$ cat config.mk
export PLATFORM = asap7
export DESIGN_NAME = packet_source_flat
export DESIGN_NICKNAME = d
export VERILOG_FILES = /design/src/rtl/packet_source_if.sv /design/src/rtl/packet_source.sv /design/src/flat_wrapper.sv
export SDC_FILE = /design/constraint.sdc
export NUM_CORES = 1
export LEC_CHECK = 0
export CAP_MARGIN = 20
export CORE_UTILIZATION = 50
export CORNER = BC
export CTS_CLUSTER_SIZE = 30
export DETAILED_ROUTE_END_ITERATION = 6
export DONT_BUFFER_PORTS = 1
export PLACE_DENSITY = 0.81
export SYNTH_ARGS = -nofsm -noshare
export SYNTH_HDL_FRONTEND = slang
export SYNTH_SLANG_ARGS = --single-unit
$ cat constraint.sdc
# times in ps, capacitances in fF
create_clock -name clk -period 150 [get_ports clk]
set_input_delay 0 -clock clk [delete_from_list [all_inputs] [get_ports clk]]
set_output_delay 0 -clock clk [all_outputs]
set_load 1 [all_outputs]
$ cat src/rtl/packet_source_if.sv
// Beat-level packet interface between the packet source and the packet controller.
// The master drives valid/eof/type/data; the slave returns ready.
interface packet_source_if #(
  parameter int DATA_W = 32
);
  logic              src_valid;
  logic              src_ready;
  logic              eof_flag;
  logic [1:0]        packet_type;
  logic [DATA_W-1:0] src_data;

  modport master (
    output src_valid,
    output eof_flag,
    output packet_type,
    output src_data,
    input  src_ready
  );

  modport slave (
    input  src_valid,
    input  eof_flag,
    input  packet_type,
    input  src_data,
    output src_ready
  );
endinterface

$ cat src/rtl/packet_source.sv
// Packet source: arbitrates data/ctrl/resp requesters and serialises the winner as len+1 beats.
// Define RR_ARB_EN for round-robin arbitration; otherwise fixed priority resp > ctrl > data.
module packet_source #(
  parameter int DATA_W = 32,
  parameter int LEN_W  = 4
) (
  input  logic              clk,
  input  logic              rst,
  input  logic              data_req_i,
  input  logic [LEN_W-1:0]  data_len_i,
  input  logic              ctrl_req_i,
  input  logic [LEN_W-1:0]  ctrl_len_i,
  input  logic              resp_req_i,
  input  logic [LEN_W-1:0]  resp_len_i,
  input  logic [DATA_W-1:0] beat_data_i,
  output logic [2:0]        grant_o,
  output logic              beat_pop_o,
  output logic              done_o,
  packet_source_if.master   src
);

  typedef enum logic {IDLE, SEND} state_e;

  state_e           state_q, state_d;
  logic [2:0]       grant_q, grant_d;
  logic [1:0]       type_q, type_d;
  logic [LEN_W-1:0] len_q, len_d;
  logic [LEN_W-1:0] cnt_q, cnt_d;
  logic             done_q, done_d;

  logic [2:0]       req;
  logic [2:0]       win;
  logic [1:0]       win_type;
  logic [LEN_W-1:0] win_len;
  logic             hs;
  logic             last_beat;

  assign req       = {resp_req_i, ctrl_req_i, data_req_i};
  assign last_beat = (cnt_q == len_q);
  assign hs        = src.src_valid & src.src_ready;

  assign src.src_valid   = (state_q == SEND);
  assign src.eof_flag    = src.src_valid & last_beat;
  assign src.packet_type = type_q;
  assign src.src_data    = beat_data_i;
  assign grant_o         = grant_q;
  assign beat_pop_o      = hs;
  assign done_o          = done_q;

`ifdef RR_ARB_EN
  logic [1:0] last_q, last_d;
  logic [1:0] idx;

  function automatic logic [1:0] rr_idx(input logic [1:0] last, input logic [1:0] off);
    logic [2:0] s;
    s = {1'b0, last} + {1'b0, off};
    return (s >= 3'd3) ? 2'(s - 3'd3) : s[1:0];
  endfunction

  // Search order starts just after the most recently granted requester.
  always_comb begin
    win      = 3'b000;
    win_type = 2'd0;
    idx      = 2'd0;
    for (int i = 1; i <= 3; i++) begin
      idx = rr_idx(last_q, 2'(i));
      if ((win == 3'b000) && req[idx]) begin
        win[idx] = 1'b1;
        win_type = idx;
      end
    end
  end
`else
  always_comb begin
    win      = 3'b000;
    win_type = 2'd0;
    if (req[2]) begin
      win      = 3'b100;
      win_type = 2'd2;
    end else if (req[1]) begin
      win      = 3'b010;
      win_type = 2'd1;
    end else if (req[0]) begin
      win      = 3'b001;
      win_type = 2'd0;
    end
  end
`endif

  always_comb begin
    case (win_type)
      2'd0:    win_len = data_len_i;
      2'd1:    win_len = ctrl_len_i;
      default: win_len = resp_len_i;
    endcase
  end

  always_comb begin
    state_d = state_q;
    grant_d = grant_q;
    type_d  = type_q;
    len_d   = len_q;
    cnt_d   = cnt_q;
    done_d  = 1'b0;
`ifdef RR_ARB_EN
    last_d  = last_q;
`endif
    case (state_q)
      IDLE: begin
        if (|req) begin
          state_d = SEND;
          grant_d = win;
          type_d  = win_type;
          len_d   = win_len;
          cnt_d   = '0;
`ifdef RR_ARB_EN
          last_d  = win_type;
`endif
        end
      end
      SEND: begin
        if (hs) begin
          if (last_beat) begin
            state_d = IDLE;
            grant_d = 3'b000;
            done_d  = 1'b1;
          end else begin
            cnt_d = cnt_q + 1'b1;
          end
        end
      end
      default: state_d = IDLE;
    endcase
  end

  always_ff @(posedge clk) begin
    if (rst) begin
      state_q <= IDLE;
      grant_q <= 3'b000;
      type_q  <= 2'd0;
      cnt_q   <= '0;
      done_q  <= 1'b0;
`ifdef RR_ARB_EN
      // Pointer at resp so that data wins the first arbitration.
      last_q  <= 2'd2;
`endif
    end else begin
      state_q <= state_d;
      grant_q <= grant_d;
      type_q  <= type_d;
      cnt_q   <= cnt_d;
      done_q  <= done_d;
`ifdef RR_ARB_EN
      last_q  <= last_d;
`endif
    end
  end

  // Packet length is payload-like and is always reloaded before use.
  always_ff @(posedge clk) begin
    len_q <= len_d;
  end

endmodule

$ cat src/flat_wrapper.sv
// flat-port wrapper written by rule: the top's interface ports become plain ports
module packet_source_flat 
#(
  parameter int DATA_W = 32,
  parameter int LEN_W  = 4
)
  (clk, rst, data_req_i, data_len_i, ctrl_req_i, ctrl_len_i, resp_req_i, resp_len_i, beat_data_i, grant_o, beat_pop_o, done_o, src_src_valid, src_eof_flag, src_packet_type, src_src_data, src_src_ready);
  packet_source_if #(.DATA_W(DATA_W)) src_i ();
  input  logic clk;
  input  logic rst;
  input  logic data_req_i;
  input  logic [LEN_W-1:0] data_len_i;
  input  logic ctrl_req_i;
  input  logic [LEN_W-1:0] ctrl_len_i;
  input  logic resp_req_i;
  input  logic [LEN_W-1:0] resp_len_i;
  input  logic [DATA_W-1:0] beat_data_i;
  output logic [2:0] grant_o;
  output logic beat_pop_o;
  output logic done_o;
  output wire logic [$bits(src_i.src_valid)-1:0] src_src_valid;
  output wire logic [$bits(src_i.eof_flag)-1:0] src_eof_flag;
  output wire logic [$bits(src_i.packet_type)-1:0] src_packet_type;
  output wire logic [$bits(src_i.src_data)-1:0] src_src_data;
  input wire logic [$bits(src_i.src_ready)-1:0] src_src_ready;
  assign src_src_valid = src_i.src_valid;
  assign src_eof_flag = src_i.eof_flag;
  assign src_packet_type = src_i.packet_type;
  assign src_src_data = src_i.src_data;
  assign src_i.src_ready = src_src_ready;
  packet_source #(.DATA_W(DATA_W), .LEN_W(LEN_W)) u_core (.clk(clk), .rst(rst), .data_req_i(data_req_i), .data_len_i(data_len_i), .ctrl_req_i(ctrl_req_i), .ctrl_len_i(ctrl_len_i), .resp_req_i(resp_req_i), .resp_len_i(resp_len_i), .beat_data_i(beat_data_i), .grant_o(grant_o), .beat_pop_o(beat_pop_o), .done_o(done_o), .src(src_i));
endmodule
==> qor.yml, run 1 <==
reg2reg_depth: 4
htree_levels: 1
clkTransAtPathRegs_ps: 21
start_util_pct: 53.5
dpl.hpwl_um: 248
grt_pass1_wl_um: 518
fin_setup_tns_ps: -17.4
path_delay_family: "flip-flops"
fin_cells: 189
maxSlewHeadroom_pct: 88.0
avgRoutedWirePerCell_um: 1.70
fmax_mhz: 6400
dieArea_um2: 59.6
vias: 1143
grtUsagem4_pct: 5.19
first_global_vias: 1180
syn_inst: 144
drc: 0
coreArea_um2: 30.6
clkPwrFrac_pct: 27.3
first_pass_iters: 3
slew_viol_final: 0
syn_area_um2: 16.4
cp_num_cells: 4
slowest_stage: "DFFHQNx1"
cts_buffer_depth: 2
crit_fanout: 7
ant_nets: 0
cts_made_buffers: 3
diodes: 0
die_h_um: 7.72
cts_root_buf: "BUFx2"
clk_latency_ps: 32
whs_path_depth: 0
multi_input_area_um2: 8.44
syn2layout_area_growth_pct: 13.0
track_usage_pct: 6.67
rsz0062_at_grt: "yes"
placed_cells: 161
nets: 200
power_switching_w: 0.000125
max_stage_delay_ps: 47
top_usage_layer: "M3"
num_io_pins: 91
synth_top_cell_by_area: "DFFHQNx1"
comb_power_share_pct: 32.8
crit_chain: "XOR2x2 > OR4x2 > AO32x1 > OA21x2"
m2_usage_pct: 11.4
violations: "setup timing"
wl_m4_um: 58
final_cell_mix: "24 x BUFx2, 16 x BUFx3, 14 x INVx1, 14 x AO21x1, 13 x DFFHQNx1"
critPathRequiredTime_ps: 182
cts_sinks: 15
power.density_nw_per_um2: 24400
num_rows: 20
avgSynthCellArea_um2: 0.114
period_share_pct: 104
report.final.hold_viol_count: 0
hp-class: "in2out"
end_kind: "flip-flop"
die_x_um: 7.72
yosysSeqAreaShare_pct: 26.7
ys_types: 30
yosys_warnings: 1
drt_iter0_drc: 12
hold_start: "beat_data_i[12]"
crit_type: "reg2reg"
cts_tree: "built"
fin_ws_ps: -6.15
switching_share_pct: 27.7
drv_cap: 0
io_buffers: 0
wl_m3_um: 136
p_leak_nw: 11.8
drive_gt1_share_pct: 52.3
wl_m2_um: 98
ir_drop_mv: 9.67
post-route-min-period_ps: 156
critPathLaunch: "u_core.len_q[2]"
p_total_w: 0.000451
fin_skew_ps: 2.62
grt_use_m3_pct: 12.6
worstPathArrival_ps: 188
fin_util_pct: 60.4
r2r-start: "u_core.len_q[2]"
final_common_cell: "BUFx2"
synth_area_leaders: "DFFHQNx1 27%, BUFx2 16%, AO21x1 7.5%"
syn_nets: 194
grt_max_degree: 10
seqPwrFrac_pct: 39.9
status: "finished, violations left"
fillerInstances: 151
tightest_slew_ps: 38.2
regArea_um2: 4.40
wirelength_um: 322
grt_overflow: 0
gp_congestion: 0.554
worstSetupStartpointType: "flip-flop"
synth_top_area_share_pct: 26.7
viasPerCell: 6.05
synth-seq-cells: 15
p_int_w: 0.000326
setup_viol: 5
critPathBufInv: 0
## power by group through the flow
stage | sequential, W | clock (W) | combinational [W]
2_1_floorplan | 0.000183 | 0 | 0.000121
3_3_place_gp | 0.000185 | 0 | 0.000118
3_5_place_dp | 0.000186 | 0 | 0.000120
4_1_cts | 0.000180 | 0.000124 | 0.000142
5_1_grt | 0.000181 | 0.000128 | 0.000153
6_report | 0.000180 | 0.000123 | 0.000148
## through the flow
stage | cell area [um2] | hold slack [ps] | setup WS, ps
2_1_floorplan | 16.4 | 10.3 | -8.72
3_3_place_gp | 16.0 | -4.79 | -6.06
3_5_place_dp | 16.0 | -4.70 | -8.41
4_1_cts | 18.1 | 0.0207 | -6.01
5_1_grt | 18.5 | 0.0241 | -9.16
6_report | 18.5 | 0.0208 | -6.15
## Yosys cell counts, drive strengths merged
cell / count
BUF: 39
DFFHQN: 15
INV: 15
AO21: 14
AND2: 10
NOR2: 7
OA21: 6
AND3: 5
AOI211: 5
XNOR2: 4
XOR2: 4
AND4: 3
AOI21: 2
NAND2: 2
OA31: 2
OR2: 2
OR3: 2
OR4: 2
AND5: 1
AO32: 1
AOI22: 1
OAI22: 1
OR5: 1
## registers in the layout, summed over array words and instances, names as in the netlist
name	cells
u_core.src.src_valid	1
u_core.grant_o	3
u_core.done_o	1
u_core.src.packet_type	2
u_core.len_q	4
u_core.cnt_q	4
## kinds of logic after synthesis
logic type             share of synthesized area (%)
buffers and inverters                           22.4
flip-flops                                      26.7
AND/OR/NAND/NOR                                 19.8
AO/OA/AOI/OAI                                   23.2
XOR/XNOR                                        7.93
## routing by layer
metal	part of all wire (%)	vias to the layer above
M5	8.4	12
M1	-	452
M6	0.31	0
M4	18	59
M3	42	79
M7	0	-
M2	30	541
## repair_timing
action	4_1_cts	5_1_grt
endpoints found under the setup margin	5	9
resized for setup	1	5
pin swaps	8	3
hold endpoints to repair	15	0
setup buffers	1	2
hold buffers	21	0
## area by class of cell
| type | instances | share of cell area [%] |
|---|---|---|
| clock buffer | 4 | 2.44 |
| inverter | 15 | 3.78 |
| multi-input combinational | 75 | 45.6 |
| sequential | 15 | 23.8 |
| tap | 40 | 6.30 |
| timing repair buffer | 40 | 18.0 |
## path summary, 6_finish.rpt
check	slack, ps	end
worst min-delay path	0.02	src_src_data[12]
worst min register to register	49	u_core.src.packet_type[1]
worst max register to register	-6	u_core.cnt_q[3]
worst max-delay path	-6	u_core.cnt_q[3]
Note: power is estimated with default switching activity, not from simulation.
==> run 2: changes to the inputs <==
--- a/config.mk
+++ b/config.mk
@@ -8,10 +8,12 @@
 export CAP_MARGIN = 20
 export CORE_UTILIZATION = 50
 export CORNER = BC
+export CTS_CLUSTER_DIAMETER = 40
 export CTS_CLUSTER_SIZE = 30
 export DETAILED_ROUTE_END_ITERATION = 6
 export DONT_BUFFER_PORTS = 1
 export PLACE_DENSITY = 0.81
+export REMOVE_ABC_BUFFERS = 1
 export SYNTH_ARGS = -nofsm -noshare
 export SYNTH_HDL_FRONTEND = slang
 export SYNTH_SLANG_ARGS = --single-unit
==> qor.yml, run 2 (synthesis gave the netlist of run 1 again) <==
crit_type: "reg2reg"  # unchanged
die_h_um: 7.72  # unchanged
vias: 1233  # was 1143
report.final.hold_viol_count: 0  # unchanged
first_pass_iters: 2  # was 3
final_cell_mix: "23 x BUFx2, 18 x BUFx3, 15 x DFFHQNx1"  # was 24 x BUFx2, 16 x BUFx3, 14 x INVx1, 14 x AO21x1, 13 x DFFHQNx1
io_buffers: 0  # unchanged
fin_setup_tns_ps: -27.0  # was -17.4 ps
period_share_pct: 104  # about the same
start_util_pct: 53.5  # unchanged
critPathLaunch: "u_core.cnt_q[3]"  # was u_core.len_q[2]
htree_levels: 1  # unchanged
fin_util_pct: 58.9  # was 60.4%
setup_viol: 7  # was 5
end_kind: "flip-flop"  # unchanged
grt_max_degree: 9  # was 10
post-route-min-period_ps: 155  # was 156 ps
cts_root_buf: "BUFx2"  # unchanged
coreArea_um2: 30.6  # unchanged
track_usage_pct: 8.53  # was 6.67%
hold_start: "beat_data_i[10]"  # was beat_data_i[12]
ir_drop_mv: 9.80  # was 9.67 mV
dpl.hpwl_um: 325  # was 248 um
grt_pass1_wl_um: 608  # was 518 um
fin_skew_ps: 3.02  # was 2.62 ps
num_io_pins: 91  # unchanged
fin_ws_ps: -5.31  # was -6.15 ps
grt_overflow: 0  # unchanged
whs_path_depth: 0  # unchanged
worstSetupStartpointType: "flip-flop"  # unchanged
status: "finished, violations left"  # unchanged
avgRoutedWirePerCell_um: 2.28  # was 1.70 um
fmax_mhz: 6440  # was 6400 MHz
placed_area_um2: 16.1  # was 16.0 um2
p_leak_nw: 11.2  # was 11.8 nW
first_global_vias: 1203  # was 1180
dieArea_um2: 59.6  # unchanged
diodes: 0  # unchanged
die_x_um: 7.72  # unchanged
worstPathArrival_ps: 181  # was 188 ps
viasPerCell: 6.59  # was 6.05
drv_cap: 0  # unchanged
place_worst_setup_slack_ps: -9.81  # was -8.41 ps
clk_latency_ps: 33  # was 32 ps
cts_made_buffers: 3  # unchanged
cts_buffer_depth: 2  # unchanged
nets: 198  # was 200
tightest_slew_ps: 39.7  # was 38.2 ps
drc: 0  # unchanged
crit_fanout: 7  # unchanged
gp_congestion: 0.521  # was 0.554
ant_nets: 0  # unchanged
num_rows: 20  # unchanged
violations: "setup timing"  # unchanged
syn2layout_area_growth_pct: 10.1  # was 13.0%
clkTransAtPathRegs_ps: 22  # was 21 ps
final_common_cell: "BUFx2"  # unchanged
cts_sinks: 15  # unchanged
slew_viol_final: 0  # unchanged
reg2reg_depth: 4  # unchanged
drive_gt1_share_pct: 49.7  # was 52.3%
wirelength_um: 426  # was 322 um
hp-class: "in2out"  # unchanged
power.density_nw_per_um2: 22900  # was 24400 nW/um2
maxSlewHeadroom_pct: 87.6  # was 88.0%
final_area_um2: 18.0  # was 18.5 um2
hold_slack_ps: 0.0225  # was 0.0208 ps
rsz0062_at_grt: "yes"  # unchanged
r2r-start: "u_core.cnt_q[3]"  # was u_core.len_q[2]
critPathRequiredTime_ps: 175  # was 182 ps
drt_iter0_drc: 10  # was 12
cts_tree: "built"  # unchanged
## run 2: repair_timing
action,CTS,global route
setup buffers,1,0
hold endpoints to repair,15,0
resized for setup,0,1
hold buffers,19,0
pin swaps,6,5
setup endpoints to repair,4,8
## run 2: worst paths after layout
kind	endpoint	slack, ps
min reg2reg	u_core.src.packet_type[1]	49
min	src_src_data[10]	0.02
max reg2reg	u_core.cnt_q[1]	-5
max	u_core.cnt_q[1]	-5
## run 2: per-layer routing
layer  routed length [um]  global-route usage (%)  vias to the layer above
M4                     91                    9.39                       64
M7                      0                       0                        -
M2                    132                    15.0                      612
M5                     30                    2.29                       20
M6                     23                    4.55                        2
M1                      -                       -                      447
M3                    148                    13.5                       88
## run 2: metrics by stage
step	total power (W)	std cells
after floorplan	0.000275	105
after global placement	0.000304	163
after detailed placement	0.000306	163
after CTS	0.000410	187
after global routing	0.000422	187
final	0.000412	187
## run 2: cell type report
| class | count | area (um2) |
|---|---|---|
| Sequential cell | 15 | 4.37 |
| Clock buffer | 4 | 0.292 |
| Timing Repair Buffer | 38 | 3.11 |
| Fill cell | 150 | 12.6 |
| Multi-Input combinational cell | 75 | 8.38 |
| Inverter | 15 | 0.700 |
| Tap cell | 40 | 1.17 |
## run 2: critical path, stage by stage, from the launching register on
cell and delay, ps:
DFFHQNx1 48, XOR2x2 23, OR4x2 40, AOI211x1 15, OA31x2 21
## run 2: power by group
group	switching (W)	internal, W	total, W
clock network	0.0000517	0.0000356	0.0000873
registers	0.0000127	0.000167	0.000179
logic	0.0000607	0.0000847	0.000145
total	0.000125	0.000287	0.000412
==> run 3: changes to the inputs <==
--- a/config.mk
+++ b/config.mk
@@ -5,6 +5,7 @@
 export SDC_FILE = /design/constraint.sdc
 export NUM_CORES = 1
 export LEC_CHECK = 0
+export ABC_AREA = 1
 export CAP_MARGIN = 20
 export CORE_UTILIZATION = 50
 export CORNER = BC
@@ -14,6 +15,7 @@
 export DONT_BUFFER_PORTS = 1
 export PLACE_DENSITY = 0.81
 export REMOVE_ABC_BUFFERS = 1
+export SKIP_LAST_GASP = 1
 export SYNTH_ARGS = -nofsm -noshare
 export SYNTH_HDL_FRONTEND = slang
 export SYNTH_SLANG_ARGS = --single-unit
==> qor.yml, run 3 <==
status: "finished, violations left"  # unchanged
violations: "hold timing, setup timing"  # was setup timing
die_x_um: 7.65  # was 7.72 um
max_stage_delay_ps: 44  # was 48 ps
syn_inst: 136  # was 144
clk_latency_ps: 31  # was 33 ps
htree_levels: 1  # unchanged
track_usage_pct: 7.94  # was 8.53%
synth_area_leaders: "DFFHQNx1 27%, BUFx2 15%, AOI21x1 8.0%"  # was DFFHQNx1 27%, BUFx2 16%, AO21x1 7.5%
viasPerCell: 6.03  # was 6.59
grt_max_degree: 12  # was 9
synthXorXnorAreaFrac_pct: 4.11  # was 7.93%
r2r-start: "u_core.cnt_q[1]"  # was u_core.cnt_q[3]
ant_nets: 0  # unchanged
syn2layout_area_growth_pct: 7.40  # was 10.1%
final_cell_mix: "20 x BUFx2, 15 x DFFHQNx1, 12 x INVx1, 12 x BUFx3, 11 x AOI21x1"  # was 23 x BUFx2, 18 x BUFx3, 15 x DFFHQNx1
reg2reg_slack_ps: -1  # was -5 ps
critPathRequiredTime_ps: 150  # was 175 ps
synth_compound_gate_area_share_pct: 20.5  # was 23.2%
diodes: 0  # unchanged
avgRoutedWirePerCell_um: 2.14  # was 2.28 um
ys_types: 25  # was 30
regArea_um2: 4.37  # unchanged
ctsHoldBuffers: 16  # was 19
cts_buffer_depth: 2  # unchanged
rsz0062_at_grt: "yes"  # unchanged
worstReg2RegEnd: "u_core.grant_o[2]"  # was u_core.cnt_q[1]
report.final.hold_viol_count: 10  # was 0
clkTransAtPathRegs_ps: 20  # was 22 ps
slew_viol_final: 0  # unchanged
wirelength_um: 373  # was 426 um
dieArea_um2: 58.5  # was 59.6 um2
hold-path-endpoint: "u_core.grant_o[2]"  # was src_src_data[10]
reg2reg_depth: 7  # was 4
maxSlewHeadroom_pct: 86.0  # was 87.6%
critPathBufInv: 1  # was 0
fin_ws_ps: -5.12  # was -5.31 ps
tightest_slew_ps: 44.7  # was 39.7 ps
synth-simple-area-share_pct: 23.5  # was 19.8%
critPathLaunch: "u_core.cnt_q[1]"  # was u_core.cnt_q[3]
syn_area_um2: 16.0  # was 16.4 um2
avgSynthCellArea_um2: 0.117  # was 0.114 um2
synth_comb_area_leader: "buffers and inverters"  # was compound AO/OA/AOI/OAI gates
final_common_cell: "BUFx2"  # unchanged
placed_cells: 151  # was 163
crit_chain: "XNOR2x2 > NAND2x2 > NOR2x1 > BUFx3 > AND2x4"  # was XOR2x2 > OR4x2 > AOI211x1 > OA31x2
end_kind: "output pin"  # was flip-flop
fin_skew_ps: 1.94  # was 3.02 ps
vias: 1049  # was 1233
grt_overflow: 0  # unchanged
synth_fa_ha_area_share_pct: 0  # unchanged
first_pass_iters: 4  # was 2
drt_iter0_drc: 18  # was 10
p_leak_nw: 10.5  # was 11.2 nW
slowest_stage: "DFFHQNx1"  # unchanged
io_buffers: 0  # unchanged
worstSetupStartpointType: "flip-flop"  # unchanged
yosys_warnings: 1  # unchanged
fillerInstances: 154  # was 150
drc: 0  # unchanged
multi_input_area_um2: 7.73  # was 8.38 um2
cts_root_buf: "BUFx2"  # unchanged
crit_fanout: 2  # was 7
cts_made_buffers: 3  # unchanged
power.density_nw_per_um2: 23300  # was 22900 nW/um2
synth_top_area_share_pct: 27.4  # was 26.7%
drive_gt1_share_pct: 42.5  # was 49.7%
fin_setup_tns_ps: -6.95  # was -27.0 ps
async_flop_share_pct: 0  # unchanged
ir_drop_mv: 7.72  # was 9.80 mV
hold_slack_ps: -40.7  # was 0.0225 ps
gp_congestion: 0.514  # was 0.521
period_share_pct: 103  # was 104%
yosysSeqAreaShare_pct: 27.4  # was 26.7%
crit_type: "reg2out"  # was reg2reg
synth_flop_cell: "DFFHQNx1"  # unchanged
drv_cap: 0  # unchanged
synth.top_cells.by_count: "33 x BUFx2, 15 x DFFHQNx1, 12 x INVx1, 11 x AOI21x1, 10 x NOR2x1"  # was 36 x BUFx2, 15 x DFFHQNx1, 14 x AO21x1, 14 x INVx1, 10 x AND2x2
coreArea_um2: 30.3  # was 30.6 um2
setup_viol: 3  # was 7
cts_sinks: 15  # unchanged
start_util_pct: 52.6  # was 53.5%
worstPathArrival_ps: 155  # was 181 ps
num_io_pins: 91  # unchanged
die_h_um: 7.65  # was 7.72 um
first_global_vias: 1097  # was 1203
p_total_w: 0.000399  # was 0.000412 W
synth-seq-cells: 15  # unchanged
fmax_mhz: 6450  # was 6440 MHz
synth.most_common_cell: "BUFx2"  # unchanged
synth_top_cell_by_area: "DFFHQNx1"  # unchanged
hold_start: "rst"  # was beat_data_i[10]
fin_util_pct: 56.5  # was 58.9%
grt_pass1_wl_um: 563  # was 608 um
whs_path_depth: 1  # was 0
dpl.hpwl_um: 301  # was 325 um
nets: 185  # was 198
cts_tree: "built"  # unchanged
fin_cells: 174  # was 187
num_rows: 20  # unchanged
hp-class: "in2reg"  # was in2out
post-route-min-period_ps: 155  # about the same
path_delay_family: "flip-flops"  # unchanged
-- run 3: cell types whose count changed after synthesis, sizes merged, moves of 3 or more --
cell / delta
XOR2: -4
NOR2: +5
NAND3: +3
AND4: -3
OAI21: +4
AOI211: -5
AOI21: +9
AO21: -8
OA21: -4
NAND2: +8
AND3: -4
AO221: +4
-- run 3: worst register-to-register path: stages, from the launching register on --
cell      delay, ps
DFFHQNx1         44
XNOR2x2          30
NAND2x2          10
NOR2x1           10
BUFx3            15
AOI21x1          15
NAND2x1          11
AOI21x1          10
-- run 3: cell type report --
cell class | count | share of cell area (%)
Sequential cell | 15 | 25.5
Clock buffer | 4 | 1.70
Tap cell | 40 | 6.81
Inverter | 16 | 5.36
Timing Repair Buffer | 31 | 15.5
Multi-Input combinational cell | 68 | 45.1
-- run 3: repair_timing --
action                                 4_1_cts  5_1_grt
setup endpoints to repair                    1        7
endpoints found under the hold margin       15       10
pin swaps                                    4       10
setup buffers                                2        1
gates resized for setup                      1        0
-- run 3: report_power, final --
group	leakage, nW	internal [W]	switching [W]
registers	2.41	0.000167	0.00000966
clock network	0.174	0.0000356	0.0000481
logic	7.90	0.0000717	0.0000662
-- run 3: worst max-delay path by stage --
stage                      end  depth (start not counted)
2_1_floorplan  u_core.cnt_q[1]                          7
3_3_place_gp   u_core.cnt_q[0]                          5
3_5_place_dp   u_core.cnt_q[2]                          6
4_1_cts           src_eof_flag                          5
5_1_grt           src_eof_flag                          5
6_report          src_eof_flag                          5
-- run 3: stage by stage --
| stage | worst slack, ps | cell area, um2 |
|---|---|---|
| after floorplan | -10.4 | 13.0 |
| after global placement | 1.70 | 15.3 |
| after detailed placement | -0.336 | 15.3 |
| after CTS | -6.22 | 17.0 |
| after global routing | -11.7 | 17.1 |
| final | -5.12 | 17.1 |
-- run 3: kinds of logic after synthesis --
logic type,Yosys count
simple gates,36
xor+xnor,4
buf+inv,53
compound gates,28
flops,15
-- run 3: routing by layer --
layer / up-vias / GRT usage [%] / routed length [um] / share of wire, %
M7: - / 0 / 0 / 0
M6: 4 / 4.39 / 21 / 5.6
M5: 28 / 2.96 / 33 / 8.8
M4: 53 / 9.19 / 85 / 23
M3: 73 / 12.6 / 128 / 34
M2: 496 / 12.7 / 104 / 28
M1: 395 / - / - / -
